## src/rtl/m_acq_ctrl.sv

```systemverilog
// Acquisition controller for a double-banked sample buffer: pre-trigger fill,
// edge/auto trigger, post-trigger fill, then bank hand-off to the display side.
module m_acq_ctrl #(
  parameter int          DEPTH   = 512,
  parameter logic [23:0] AUTO_TO = 24'd1000000
) (
  input  logic       CLK,
  input  logic       RST,
  input  logic       ARM,
  input  logic       SINGLE,
  input  logic       AUTO,
  input  logic       TRG,
  input  logic [8:0] PRE,
  input  logic       SWAP,
  output logic       WE,
  output logic [8:0] ADDR,
  output logic       BANK,
  output logic [8:0] TRIG_ADDR,
  output logic       RDY,
  output logic       AUTO_FLAG,
  output logic [2:0] ST
);

  typedef enum logic [2:0] {
    S_IDLE  = 3'd0,
    S_PRE   = 3'd1,
    S_ARMED = 3'd2,
    S_POST  = 3'd3,
    S_DONE  = 3'd4
  } state_t;

  localparam logic [8:0] ADDR_MAX = 9'(DEPTH - 1);

  state_t      state, state_d;
  logic [8:0]  pre_eff, pre_q, addr;
  logic [23:0] timeout;
  logic        trg_prev, trig_edge;
  logic        start, hit_trg, hit_auto, xfer;

  assign pre_eff   = (PRE > ADDR_MAX) ? ADDR_MAX : PRE;
  assign trig_edge = TRG & ~trg_prev;
  assign WE        = (state == S_PRE) || (state == S_ARMED) || (state == S_POST);
  assign ADDR      = addr;
  assign ST        = state;

  // NOTE: every output of this block gets a default first, so no path can infer a latch.
  always_comb begin
    state_d  = state;
    start    = 1'b0;
    hit_trg  = 1'b0;
    hit_auto = 1'b0;
    xfer     = 1'b0;
    case (state)
      S_IDLE:  if (ARM) start = 1'b1;
      S_PRE:   if (addr == pre_q - 9'd1) state_d = S_ARMED;
      S_ARMED: begin
        if (trig_edge) begin
          hit_trg = 1'b1;
          state_d = S_POST;
        end else if (AUTO && (timeout == AUTO_TO - 24'd1)) begin
          hit_auto = 1'b1;
          state_d  = S_POST;
        end
      end
      // Last post-trigger write lands DEPTH-pre_eff slots past the trigger,
      // i.e. pre_eff slots behind it modulo DEPTH.
      S_POST:  if (addr == ((TRIG_ADDR - pre_q) & ADDR_MAX)) state_d = S_DONE;
      S_DONE: begin
        if (!RDY) begin
          xfer = 1'b1;
          if (SINGLE) state_d = S_IDLE;
          else        start   = 1'b1;
        end
      end
      default: state_d = S_IDLE;
    endcase
    if (start) state_d = (pre_eff != 9'd0) ? S_PRE : S_ARMED;
  end

  // NOTE: registers use non-blocking assignments and an asynchronous reset in the sensitivity list.
  always_ff @(posedge CLK or posedge RST) begin
    if (RST) state <= S_IDLE;
    else     state <= state_d;
  end

  always_ff @(posedge CLK or posedge RST) begin
    if (RST) begin
      addr      <= '0;
      pre_q     <= '0;
      timeout   <= '0;
      trg_prev  <= 1'b0;
      TRIG_ADDR <= '0;
      AUTO_FLAG <= 1'b0;
      BANK      <= 1'b0;
      RDY       <= 1'b0;
    end else begin
      trg_prev <= TRG;

      if (start) begin
        addr  <= '0;
        pre_q <= pre_eff;
      end else if (WE) begin
        addr <= (addr == ADDR_MAX) ? 9'd0 : addr + 9'd1;
      end

      if (start)                 timeout <= '0;
      else if (state == S_ARMED) timeout <= timeout + 24'd1;

      if (hit_trg || hit_auto) begin
        TRIG_ADDR <= addr;
        AUTO_FLAG <= hit_auto;
      end

      // A completed bank is handed over only once the display has released the previous one.
      if (xfer) begin
        BANK <= ~BANK;
        RDY  <= 1'b1;
      end else if (SWAP && RDY) begin
        RDY <= 1'b0;
      end
    end
  end

endmodule

```

## config.mk

```make
export PLATFORM = asap7
export DESIGN_NAME = m_acq_ctrl
export DESIGN_NICKNAME = d
export VERILOG_FILES = /design/src/rtl/m_acq_ctrl.sv
export SDC_FILE = /design/constraint.sdc
export NUM_CORES = 1
export LEC_CHECK = 0
export BUFFER_PORTS_ARGS = -buffer_cell BUFx2_ASAP7_75t_R
export CAP_MARGIN = 20
export CORE_ASPECT_RATIO = 1.2
export CORE_MARGIN = 1.2
export CORE_UTILIZATION = 60
export CORNER = TC
export DETAILED_ROUTE_END_ITERATION = 6
export PLACE_DENSITY = 0.9
export SLEW_MARGIN = 20
export SYNTH_ARGS = -nofsm -noshare
export SYNTH_HDL_FRONTEND = slang
export SYNTH_SLANG_ARGS = --single-unit
```

## constraint.sdc

```tcl
# times in ps, capacitances in fF
create_clock -name CLK -period 425 [get_ports CLK]
set_clock_uncertainty 15 [all_clocks]
set_input_delay 21.25 -clock CLK [delete_from_list [all_inputs] [get_ports CLK]]
set_output_delay 21.25 -clock CLK [all_outputs]
set_load 0.5 [all_outputs]
```

==> results of run 1 <==
==> logic make-up after synthesis <==
family	after synthesis	synth area share
other	1	0.000813
adders and majority gates	3	0.00867
DFF	58	0.408
and+or+nand+nor	137	0.234
buffers and inverters	58	0.0574
xor gates and xnor gates	42	0.125
AOI/OAI and AO/OA	80	0.165
==> registers in the layout, summed over array words and instances (netlist names) <==
name / flops
ADDR: 9
AUTO_FLAG: 1
BANK: 1
RDY: 1
ST: 3
TRIG_ADDR: 9
pre_q: 9
timeout: 24
trg_prev: 1
==> cells in the mapped netlist (2+ instances only) <==
cell type and number:
AND2x2_ASAP7_75t_R 20, AND3x1_ASAP7_75t_R 27, AND4x1_ASAP7_75t_R 7, AND5x1_ASAP7_75t_R 2
AO21x1_ASAP7_75t_R 21, AO221x1_ASAP7_75t_R 3, AO22x1_ASAP7_75t_R 3, AOI211x1_ASAP7_75t_R 2
AOI21x1_ASAP7_75t_R 3, AOI22x1_ASAP7_75t_R 3, BUFx2_ASAP7_75t_R 14, DFFASRHQNx1_ASAP7_75t_R 58
INVx1_ASAP7_75t_R 42, MAJx2_ASAP7_75t_R 2, NAND2x1_ASAP7_75t_R 20, NAND3x1_ASAP7_75t_R 2
NOR2x1_ASAP7_75t_R 5, OA211x2_ASAP7_75t_R 3, OA21x2_ASAP7_75t_R 26, OAI21x1_ASAP7_75t_R 12
OR2x2_ASAP7_75t_R 16, OR3x1_ASAP7_75t_R 22, OR4x1_ASAP7_75t_R 12, OR5x1_ASAP7_75t_R 2
XNOR2x2_ASAP7_75t_R 29, XOR2x2_ASAP7_75t_R 13
==> worst register-to-register path, stage by stage, from the launching register on <==
cell	delay (ps)
DFFASRHQNx1_ASAP7_75t_R	70
OR4x1_ASAP7_75t_R	44
OR2x2_ASAP7_75t_R	27
OR5x1_ASAP7_75t_R	59
OR4x2_ASAP7_75t_R	61
OR3x1_ASAP7_75t_R	42
OR2x2_ASAP7_75t_R	29
XOR2x2_ASAP7_75t_R	34
AND2x4_ASAP7_75t_R	18
==> how the worst max path moves through the flow <==
stage / to
floorplan: timeout[19]$_DFFE_PP0P_
global placement: timeout[19]$_DFFE_PP0P_
detailed placement: timeout[19]$_DFFE_PP0P_
CTS: timeout[19]$_DFFE_PP0P_
global route: timeout[19]$_DFFE_PP0P_
finish: timeout[19]$_DFFE_PP0P_
==> where the power goes <==
part | switching, mW | leakage [nW] | internal [mW]
clock | 0.0575 | 1.98 | 0.0648
sequential | 0.0566 | 9.38 | 0.194
combinational | 0.251 | 36.3 | 0.345
total | 0.365 | 47.6 | 0.603
==> metal layers <==
metal  track usage  wire, um
M7               0         0
M6               0         0
M5          0.0316        34
M4          0.0331       119
M3           0.207       590
M2           0.193       329
==> cell usage in the layout (no fill, tap or decap), types with 4 or more instances in the layout <==
master and instances:
NAND2x1_ASAP7_75t_R 20, NOR2x1_ASAP7_75t_R 5, XOR2x2_ASAP7_75t_R 13, BUFx3_ASAP7_75t_R 15, DFFASRHQNx1_ASAP7_75t_R 58, AND4x1_ASAP7_75t_R 7, OR3x1_ASAP7_75t_R 22, BUFx10_ASAP7_75t_R 4
AO21x1_ASAP7_75t_R 21, OR2x2_ASAP7_75t_R 16, BUFx2_ASAP7_75t_R 83, AND3x1_ASAP7_75t_R 27, TIEHIx1_ASAP7_75t_R 58, OA21x2_ASAP7_75t_R 26, INVx1_ASAP7_75t_R 41, AND2x2_ASAP7_75t_R 20
XNOR2x2_ASAP7_75t_R 29, OR4x1_ASAP7_75t_R 11, OAI21x1_ASAP7_75t_R 12
==> metrics by stage <==
stage               cells  area [um^2]
floorplan             436         56.3
global placement      548         61.4
detailed placement    548         61.4
CTS                   591         65.0
global route          599         66.0
finish                599         66.0
==> cell type report <==
cell class,count,area (um^2),area share
inverters,43,1.94,0.0294
well taps,74,2.16,0.0327
tie cells,58,2.54,0.0384
repair buffers,89,7.09,0.107
clock buffers,15,1.62,0.0245
flip-flops and latches,58,22.0,0.333
multi-input cells,262,28.7,0.435
==> timing repair <==
action | in CTS | in global routing
endpoints found under the setup margin | 0 | 1
hold buffers | 28 | 4
setup buffers | 0 | 2
gates resized for setup | 0 | 1
hold endpoints to repair | 12 | 36
==> results.txt, run 1 <==
The flow ran to the end, and the final reports show no timing, DRC or antenna violations. By area the synthesized netlist is led by DFFASRHQNx1_ASAP7_75t_R (41%), XNOR2x2_ASAP7_75t_R (8.6%), OA21x2_ASAP7_75t_R (4.9%), AND3x1_ASAP7_75t_R (4.4%), XOR2x2_ASAP7_75t_R (3.9%). The worst register-to-register path has a setup slack of 9 ps. The detail route stage leaves a number of antenna-violating nets equal to 0. The pre-antenna-repair detailed-routing pass consisted of 4 iterations.

The run gives 379 as the number of standard cells after synthesis. The tools report the sequential element share of the synthesized area as 0.408. Dominant cell type by count on the critical path: OR2x2_ASAP7_75t_R. The first global-routing pass estimated 1.75 mm of wire. In this run the critical register-to-register path is captured at timeout[19]$_DFFE_PP0P_. The number of max-slew violations in the final report was 0. After floorplanning, the core was divided into 37 placement rows. Once routing completed, OpenROAD measured the worst setup slack at 9.33 ps. The run gives 456 ps as the required time reported for the critical path endpoint. Dividing the synthesized area by the synthesized cell count gives 0.142 um^2. Prior to clock tree synthesis, the placed netlist has a worst setup slack of 10.6 ps. Summing internal, switching and leakage power gives 0.968 mW. The logs give 0.0955 for the global-route total usage across every layer and 0.770 for the utilization of the core after routing. The clock net in this run drives a total of 58 sinks. The synthesized netlist occupies a cell area of 53.8 um^2. The die is 12.8 um tall.

Summed over all instances, the cell type with the most area after synthesis is DFFASRHQNx1_ASAP7_75t_R. In this run the count of I/O pins placed on the die edge is 41. The final-report setup violation count is 0.

Counting buffers and inverters, the worst setup path is 8 cells deep. Startpoint type of the worst setup path: a register. The later pin in the worst-skew pair is clocked with a latency of 63 ps. For the post-layout net count, the log shows 538. The top-area cell type share of the netlist area was 0.408; the clock-pin slew on the worst setup and hold paths was 32 ps. The commonest register cell after synthesis is DFFASRHQNx1_ASAP7_75t_R.

The run gives 3 as the H-tree depth. For the fill cell instance count of the final layout, the log shows 393. Dividing total power by cell area gives a power density of 14700 nW/um^2.

The remaining routing DRC violations is 0, and the routed wirelength normalized by instance count is 1.79 um. The run gives 3827 as the number of global-route vias before repair. The worst-case IR drop observed on VDD is 5000 uV.

The area growth from synthesis to layout is 22.7%. After global routing the overflow that remains totals 0. The number of buffers on the longest clock path is 2. The number of diodes was 0.

The ratio of cells with drive above 1 in the final layout is 0.417. In this run the static leakage power is 47.6 nW. TritonCTS built the clock tree.

The tools report the starting utilization of the core area as 0.628. The worst reg2reg path depth was 8; the count of cell types in the netlist was 36. The post-detailed-placement half-perimeter wirelength was 775 um. For this block, the routed nets add up to 1.07 mm of wire. The region available for standard cell placement spans 85.8 um^2.

The critical path contains buffers and inverters numbering 0 combined. The final hold violation count was 0. The final period utilization works out to 0.978. Subtracting the final worst setup slack from the clock period gives 416 ps. After detailed routing, the number of vias per cell comes to 6.68.

The run gives 1 as the number of synthesis warnings. The async set-reset flop share out of synthesis is 1.00, and the routability congestion estimate from global placement is 0.570. The summed negative setup slack over all endpoints came out at 0 ps. The post-route worst hold slack was 6.85 ps; the number of buffers added on ports was 40. The run gives 9 as the total CTS buffers. For this run, the slowest stage of the critical path takes 70 ps. Traced cell by cell, the critical path runs through OR4x1, OR2x2, OR5x1, OR4x2, OR3x1, OR2x2, XOR2x2, AND2x4.

The class of the most critical hold timing path was in2async. Cell type of the slowest stage on the worst timing path: DFFASRHQNx1_ASAP7_75t_R. The slew of the pin with the lowest slew margin was 116 ps. The remaining max-slew budget at the tightest pin is 0.639.

Data arrives at the worst endpoint at 447 ps. Max-cap violations in this run came to 0. The maximum number of pins on one net before global-route repair is 59, and the width of the chip is 11.0 um. In this run the worst path has a maximum fanout of 6.

Timing would allow up to 2.41 GHz. In this run the worst setup path begins at timeout[2]$_DFFE_PP0P_. The launch point of the worst reg-to-reg path is timeout[2]$_DFFE_PP0P_. The detailed-route via count was 4000. The tree is rooted in a BUFx2_ASAP7_75t_R.

The startpoint-to-endpoint class of the critical path was reg2reg. Area of the die: 141 um^2. Setup repair after global routing left no endpoint under its margin.

The sort of element at the end of the critical path was a register. In this run, the number of DRC markers left after iteration 0 of detailed routing was 110. The cell family contributing the most delay on the critical path is simple AND/OR/NAND/NOR gates.

In this run, synthesis produced a sequential element count of 58.
(Power assumes the default switching activity.)
==> inputs of run 2 (changes only) <==
- CORE_UTILIZATION: 60 -> 27
- PLACE_DENSITY: 0.9 -> 0.53
- TNS_END_PERCENT: unset -> 100
==> run 2 against run 1 <==
  * Register-to-register slack better by 3 ps
  * Setup slack improved by 2.8 ps
  * Final cell count grew 6.0%
  * First-iteration DRC count is 39% lower
  * Sequential power is essentially flat
  * Utilization fell by 42 points
  * Count of clock-buffer cells in the layout fell by 1
  * Total power rose by 1.4%
  * Flip-flop and latch count did not move
  * Via count down 0.10%
  * Routed wire length is 9.0% higher
  * Critical path depth is the same
==> results.txt, run 2 (same netlist as run 1, synthesis figures left out) <==
For the number of diodes, the log shows 0 (unchanged). The post-detailed-placement half-perimeter wirelength was 865 um (+12%). The final critical path time including I/O delays and setup works out to 413 ps (-2.76 ps).

Number of global-route vias before repair: 3814 (-0.34%). Counting stages on the worst path, the most repeated cell is OR2x2_ASAP7_75t_R. Max capacitance violation total: 0 (unchanged). The clock latency of the later-clocked register in the worst-skew pair was 63 ps (about the same). The clock share of power is 0.136 (+0.010). The library cells used most frequently in the layout, excluding fill and tap cells, are BUFx2_ASAP7_75t_R (70), DFFASRHQNx1_ASAP7_75t_R (58), TIEHIx1_ASAP7_75t_R (58), INVx1_ASAP7_75t_R (41), XNOR2x2_ASAP7_75t_R (29). Library cell used as clock root buffer: BUFx4_ASAP7_75t_R. The remaining max-slew budget at the tightest pin came out at 0.447 (-0.192). The tools report the TritonCTS sink count as 58 (unchanged). The internal cell power was 0.612 mW (+1.6%).

For this design, the slowest cell found on the critical path is DFFASRHQNx1_ASAP7_75t_R. The post-route worst hold slack is 0.450 ps (-6.40 ps). Power share of the combinational group: 0.608 (-0.007). The run gives 536 (-0.37%) as the post-layout net count. STA classifies the critical path startpoint as a register. The final standard cell count with taps included and fillers excluded was 635 (+6.0%); the required time reported for the critical path endpoint was 456 ps (about the same). Worst-path maximum fanout: 6 (unchanged).

The gate family responsible for the most delay along the worst path is simple AND/OR/NAND/NOR gates. The ratio of cells with drive above 1 in the final layout was 0.415 (-0.00223). The register with the most flip-flops in the final layout is timeout. From synthesis to final layout, the design area changed by 24.2%. Walking the worst path, the cells encountered are OR4x1, OR2x2, OR5x1, OR4x2, OR3x1, OR2x2, XOR2x2, AND2x4. The class of the most critical hold timing path is in2async. The tools report the detailed-route via count as 3996 (-0.10%). The number of placed instances with taps included was 590 (+7.7%); the M3 wire length was 595 um (+0.85%).

The sum of buffers and inverters on the critical path is 0 (unchanged), and the number of buffers on the longest clock path is 2 (unchanged). Number of flip-flops in the largest register: 24 (unchanged). The areal power density over the cells works out to 14700 nW/um^2 (+0.19%). The number of buffers added on ports is 40 (unchanged), and the worst voltage drop across the vdd grid is 3580 uV (-28%). The arrival time reported for the critical path endpoint is 444 ps (-3 ps), and the summed negative setup slack over all endpoints is 0 ps (unchanged). The startpoint-to-endpoint class of the critical path was reg2reg. The die boundary height came out at 17.9 um (+40%).

The number of max-slew violations in the final report was 0 (unchanged); the detailed-route vias per instance was 6.29 (-5.8%). Setup repair after global routing left no endpoint under its margin. The remaining global-route overflow was 0 (unchanged); the routed wirelength normalized by instance count was 1.84 um (+2.9%). STA classifies the critical path endpoint as a register. The tools report the core area as 194 um^2 (+130%). Post-route antenna net violation count: 0 (unchanged). For the final hold violation count, the log shows 0 (unchanged).

The total CTS buffers is 9 (unchanged), and the remaining routing DRC violations is 0 (unchanged). The slew of the pin with the lowest slew margin is 177 ps (+61.5 ps), and the number of top-level pins is 41 (unchanged). The final period utilization is 0.972 (-0.00648), and the maximum number of pins on one net before global-route repair is 41 (-31%). The sum of M4 wire segment lengths after detailed routing is 89 um (-25%), and the H-tree depth is 3 (unchanged). The tools report the overall routed net length as 1.17 mm (+9.0%). The number of optimization iterations in the first detailed-route pass was 4 (unchanged); the area of the die was 273 um^2 (+94%). The global-route total usage across every layer is 0.0536 (-0.0419), and the delay of the slowest cell on the worst path is 67 ps (-3 ps). The run gives 0.369 mW (+1.1%) as the net switching power figure. Uppermost signal routing layer after detailed routing: M5. The sequential power share was 0.256 (-0.002). The violation count after the first detailed-routing iteration came out at 67 (-39%). Clock-pin slew on the worst setup and hold paths: 21 ps (-10 ps). The run finished with clean final reports.

The fmax is 2.42 GHz (+0.67%). Leaving out fill and tap cells, the most frequent cell in the layout is BUFx2_ASAP7_75t_R. TritonCTS built the clock tree. The row count is 56 (+51%), and the switching share of power is 0.376 (-0.00101). The starting utilization of the core area is 0.278 (-0.349), and the routability congestion estimate from global placement is 0.541 (-5.1%). Cell leakage power: 47.3 nW (-0.74%). The width of the chip came out at 15.3 um (+38%). The logs give 0 (unchanged) for the final-report setup violation count and 1.85 mm (+5.5%) for the global-route wire length before repair.

The M2 routed wirelength after detailed routing came out at 457 um (+39%).
[run 2: power groups by stage]
stage	clock [mW]	sequential, mW	combinational, mW
detailed placement	0	0.255	0.590
global route	0.142	0.255	0.626
global placement	0	0.254	0.588
CTS	0.136	0.251	0.597
floorplan	0	0.239	0.509
finish	0.134	0.251	0.597
[run 2: timing repair]
item / in CTS / in global routing
hold endpoints to repair: 51 / 1
hold buffers: 28 / 1
setup buffers: 0 / 1
setup endpoints to repair: 0 / 1
resized for setup: 0 / 1
[run 2: worst register-to-register path, stage delays in order, from the launching register on]
cell                     delay (ps)
DFFASRHQNx1_ASAP7_75t_R          67
OR4x1_ASAP7_75t_R                44
OR2x2_ASAP7_75t_R                28
OR5x1_ASAP7_75t_R                59
OR4x2_ASAP7_75t_R                62
OR3x1_ASAP7_75t_R                41
OR2x2_ASAP7_75t_R                29
XOR2x2_ASAP7_75t_R               34
AND2x4_ASAP7_75t_R               18
[run 2: path summary, 6_finish.rpt]
path	endpoint	start	slack, ps	depth (start not counted)
max in group asynchronous	TRIG_ADDR[2]$_DFFE_PP0P_	RST	283	4
worst min register to register	timeout[1]$_DFFE_PP0P_	timeout[1]$_DFFE_PP0P_	55	2
worst min-delay path	ADDR[7]$_DFFE_PP0P_	RST	0.4	3
min in group CLK	timeout[11]$_DFFE_PP0P_	ARM	5	4
worst max register to register	timeout[19]$_DFFE_PP0P_	timeout[2]$_DFFE_PP0P_	12	8
worst max-delay path	timeout[19]$_DFFE_PP0P_	timeout[2]$_DFFE_PP0P_	12	8
[run 2: metrics by stage]
stage | total power [mW] | setup slack, ps | cell area, um^2 | util
6_report | 0.982 | 12.1 | 66.8 | 0.345
5_1_grt | 1.02 | 1.26 | 66.8 | 0.345
4_1_cts | 0.984 | 5.60 | 66.7 | 0.345
3_5_place_dp | 0.844 | 9.13 | 62.8 | 0.325
3_3_place_gp | 0.841 | 14.3 | 62.8 | 0.325
2_1_floorplan | 0.748 | 16.4 | 56.3 | -
[run 2: cell type report]
cell class	instances	area, um^2
Clock buffer	14	1.72
Clock inverter	1	0.0729
Fill cell	956	127
Inverter	43	1.94
Multi-Input combinational cell	262	28.7
Sequential cell	58	22.0
Tap cell	112	3.27
Tie cell	58	2.54
Timing Repair Buffer	87	6.60
[run 2: layer usage]
metal,up-vias,GRT usage
M7,-,0
M6,0,0
M5,0,0.0169
M4,31,0.0185
M3,166,0.111
M2,2292,0.115
M1,1507,-
==> inputs of run 3 (changes only) <==
- MAX_ROUTING_LAYER: unset -> M5
- RECOVER_POWER: unset -> 100
==> run 3 against run 2 <==
  * The flow now finishes with violations (max-slew violations)
  * Hold slack better by 4.6 ps
  * Fmax shrank 0.32%
  * Routed wire length rose by 0.51%
  * Count of clock-buffer cells in the layout is 1 higher
  * Sequential share of layout area about the same
  * Design area about the same
  * Final cell count decreased by 0.16%
  * Combinational power is essentially flat
  * Sequential power barely moved
  * First-iteration DRC count is 10% higher
  * Clock power is 7% higher
  * Via count rose by 1.1%
  * Largest power group unchanged
  * Highest routed layer unchanged
==> results.txt, run 3 (same netlist as run 1, synthesis figures left out) <==
The clock latency of the later-clocked register in the worst-skew pair came out at 63 ps (about the same). The tools report the starting utilization of the core area as 0.278 (unchanged). The run gives 3786 (-0.73%) as the number of global-route vias before repair.

The tree is rooted in a BUFx4_ASAP7_75t_R. The tools report the max capacitance violation total as 0 (unchanged). The global-route wire length before repair was 1.87 mm (+0.97%); the number of top-level pins was 41 (unchanged). The total CTS buffers is 9 (unchanged), and the slew of the pin with the lowest slew margin is 342 ps (+165 ps). The worst reg2reg path depth was 8 (unchanged); the clock share of power was 0.146 (+0.010). In this run the worst setup path begins at timeout[2]$_DFFE_PP0P_.

The clock-pin slew on the worst setup and hold paths is 20 ps (about the same). Leaving out fill and tap cells, the most frequent cell in the layout is BUFx2_ASAP7_75t_R. The most numerous cell type found on the critical path is OR2x2_ASAP7_75t_R. The tools report the sequential power share as 0.253 (-0.003). In the layout the commonest cells are BUFx2_ASAP7_75t_R (77), DFFASRHQNx1_ASAP7_75t_R (58), TIEHIx1_ASAP7_75t_R (58), INVx1_ASAP7_75t_R (42), XNOR2x2_ASAP7_75t_R (29).

The run gives 3 (unchanged) as the H-tree depth. The logs give 273 um^2 (unchanged) for the area of the die and 4 (unchanged) for the number of optimization iterations in the first detailed-route pass. The areal power density over the cells was 14800 nW/um^2 (+1.0%). The delay of the slowest cell on the worst path was 69 ps (+2 ps); the final-report setup violation count was 0 (unchanged). Startpoint-to-endpoint class of the critical path: reg2reg. The detailed-route via count was 4038 (+1.1%). The run gives 456 ps (about the same) as the required time reported for the critical path endpoint. The critical path goes through OR4x1, OR2x2, OR5x1, OR4x2, OR3x1, OR2x2, XOR2x2, AND2x4. The arrival time reported for the critical path endpoint is 445 ps (about the same), and the global-route total usage across every layer is 0.0704 (+0.0168). The logs give 74 (+10%) for the violation count after the first detailed-routing iteration and 1.18 mm (+0.51%) for the overall routed net length. The checks that failed: max-slew violations. The width of the chip came out at 15.3 um (unchanged). The routed wirelength normalized by instance count is 1.85 um (+0.67%).

The power share of the combinational group was 0.601 (-0.007). The fill cell instance count of the final layout is 948 (-0.84%), and the post-layout net count is 535 (-0.19%). The fmax was 2.41 GHz (-0.32%); the core area was 194 um^2 (unchanged).

The run gives 0 (unchanged) as the post-route antenna net violation count. The number of diodes was 0 (unchanged); the remaining max-slew budget at the tightest pin was -0.0693 (-0.516). The startpoint identified for the worst hold timing path is ARM. The remaining global-route overflow is 0 (unchanged), and the post-CTS setup buffer count is 0 (unchanged).

The ratio of cells with drive above 1 in the final layout is 0.412 (-0.00304). TritonCTS built the clock tree. The row count came out at 56 (unchanged). Launch point of the worst reg-to-reg path: timeout[2]$_DFFE_PP0P_.

The worst-path maximum fanout was 6 (unchanged). The tools report the startpoint type of the worst setup path as a register. Cell type of the slowest stage on the worst timing path: DFFASRHQNx1_ASAP7_75t_R. Net switching power figure: 0.370 mW (+0.28%). Register bank with the most flops: timeout. The worst register-to-register path ends at timeout[19]$_DFFE_PP0P_.

For the post-route worst hold slack, the log shows 5.08 ps (+4.63 ps). Hold-critical path endpoint: timeout[11]$_DFFE_PP0P_. The worst hold path cell count was 4; the number of max-slew violations in the final report was 41 (+41). The worst voltage drop across the vdd grid is 3650 uV (+1.9%).

The number of buffers added on ports is 40 (unchanged), and the detailed-route vias per instance is 6.37 (+1.2%). The number of flip-flops in the largest register is 24 (unchanged). Setup repair after global routing left no endpoint under its margin. The logs give 0 ps (unchanged) for the summed negative setup slack over all endpoints and 861 um (-0.47%) for the post-detailed-placement half-perimeter wirelength. The number of buffers on the longest clock path is 2 (unchanged), and the die boundary height is 17.9 um (unchanged). The final period utilization came out at 0.975 (+0.00308). The flow ran to the end, but the final reports show violations. The final hold violation count is 0 (unchanged), and the final critical path time including I/O delays and setup is 414 ps (+1.31 ps). The routability congestion estimate from global placement was 0.579 (+7.0%); the internal cell power was 0.621 mW (+1.4%). The run gives 11 ps (about the same) as the register-to-register setup slack. The area added between synthesis and finish was 24.1% (about the same); the cell leakage power was 47.1 nW (-0.42%). The run gives 0 (unchanged) as the remaining routing DRC violations. The TritonCTS sink count was 58 (unchanged). In this run the worst hold path is classified as in2reg. The switching share of power was 0.374 (-0.00250). The tools report the maximum number of pins on one net before global-route repair as 41 (unchanged). The worst setup path is captured at a register.
run 3: cell count changes in the layout (fill, tap and decap cells not counted), sizes merged:
cell and change:
INV -1
run 3: worst max-delay path: cells and delay by family, from the launching register on:
kind | cells | cell delay (ps)
and+or+nand+nor | 7 | 280
xor gates and xnor gates | 1 | 34
DFF | 1 | 69
run 3: final cells by class:
class	instances	area, um^2	area share
Clock buffer	15	1.95	0.0292
Inverter	43	1.92	0.0288
Tie cell	58	2.54	0.0380
Tap cell	112	3.27	0.0489
Sequential cell	58	22.0	0.329
Multi-Input combinational cell	262	28.7	0.430
Timing Repair Buffer	86	6.42	0.0960
run 3: how the worst max path moves through the flow:
| stage | end | slack, ps | cells after the start |
|---|---|---|---|
| after global routing | timeout[19]$_DFFE_PP0P_ | 3 | 8 |
| final | timeout[19]$_DFFE_PP0P_ | 11 | 8 |
| after detailed placement | timeout[19]$_DFFE_PP0P_ | 11 | 8 |
| after floorplan | timeout[19]$_DFFE_PP0P_ | 16 | 8 |
| after global placement | timeout[19]$_DFFE_PP0P_ | 14 | 8 |
| after CTS | timeout[19]$_DFFE_PP0P_ | 8 | 8 |
run 3: what timing repair did:
action / 4_1_cts / 5_1_grt
hold buffers: 28 / 1
setup endpoints to repair: 0 / 1
resized for setup: 0 / 1
hold endpoints to repair: 51 / 1
run 3: power groups by stage:
| stage | Sequential, mW | Clock [mW] | Combinational [mW] |
|---|---|---|---|
| floorplan | 0.239 | 0 | 0.509 |
| global placement | 0.254 | 0 | 0.588 |
| detailed placement | 0.255 | 0 | 0.590 |
| CTS | 0.251 | 0.146 | 0.598 |
| global route | 0.255 | 0.153 | 0.623 |
| finish | 0.251 | 0.144 | 0.596 |
run 3: through the flow:
step	util	setup WS, ps	instance area (um^2)	total power [mW]	instances
2_1_floorplan	-	16.4	56.3	0.748	436
3_3_place_gp	0.325	14.3	62.8	0.841	590
3_5_place_dp	0.325	11.0	62.8	0.844	590
4_1_cts	0.345	8.29	66.8	0.995	633
5_1_grt	0.345	2.78	66.8	1.03	634
6_report	0.345	10.8	66.8	0.991	634
run 3: per-layer routing:
layer	wire [um]	track usage	up-vias	part of all wire
M1	-	-	1505	-
M2	468	0.119	2317	0.40
M6	0	-	0	0
M7	0	-	-	0
M5	38	0.0214	0	0.032
M3	589	0.109	182	0.50
M4	80	0.0147	34	0.068
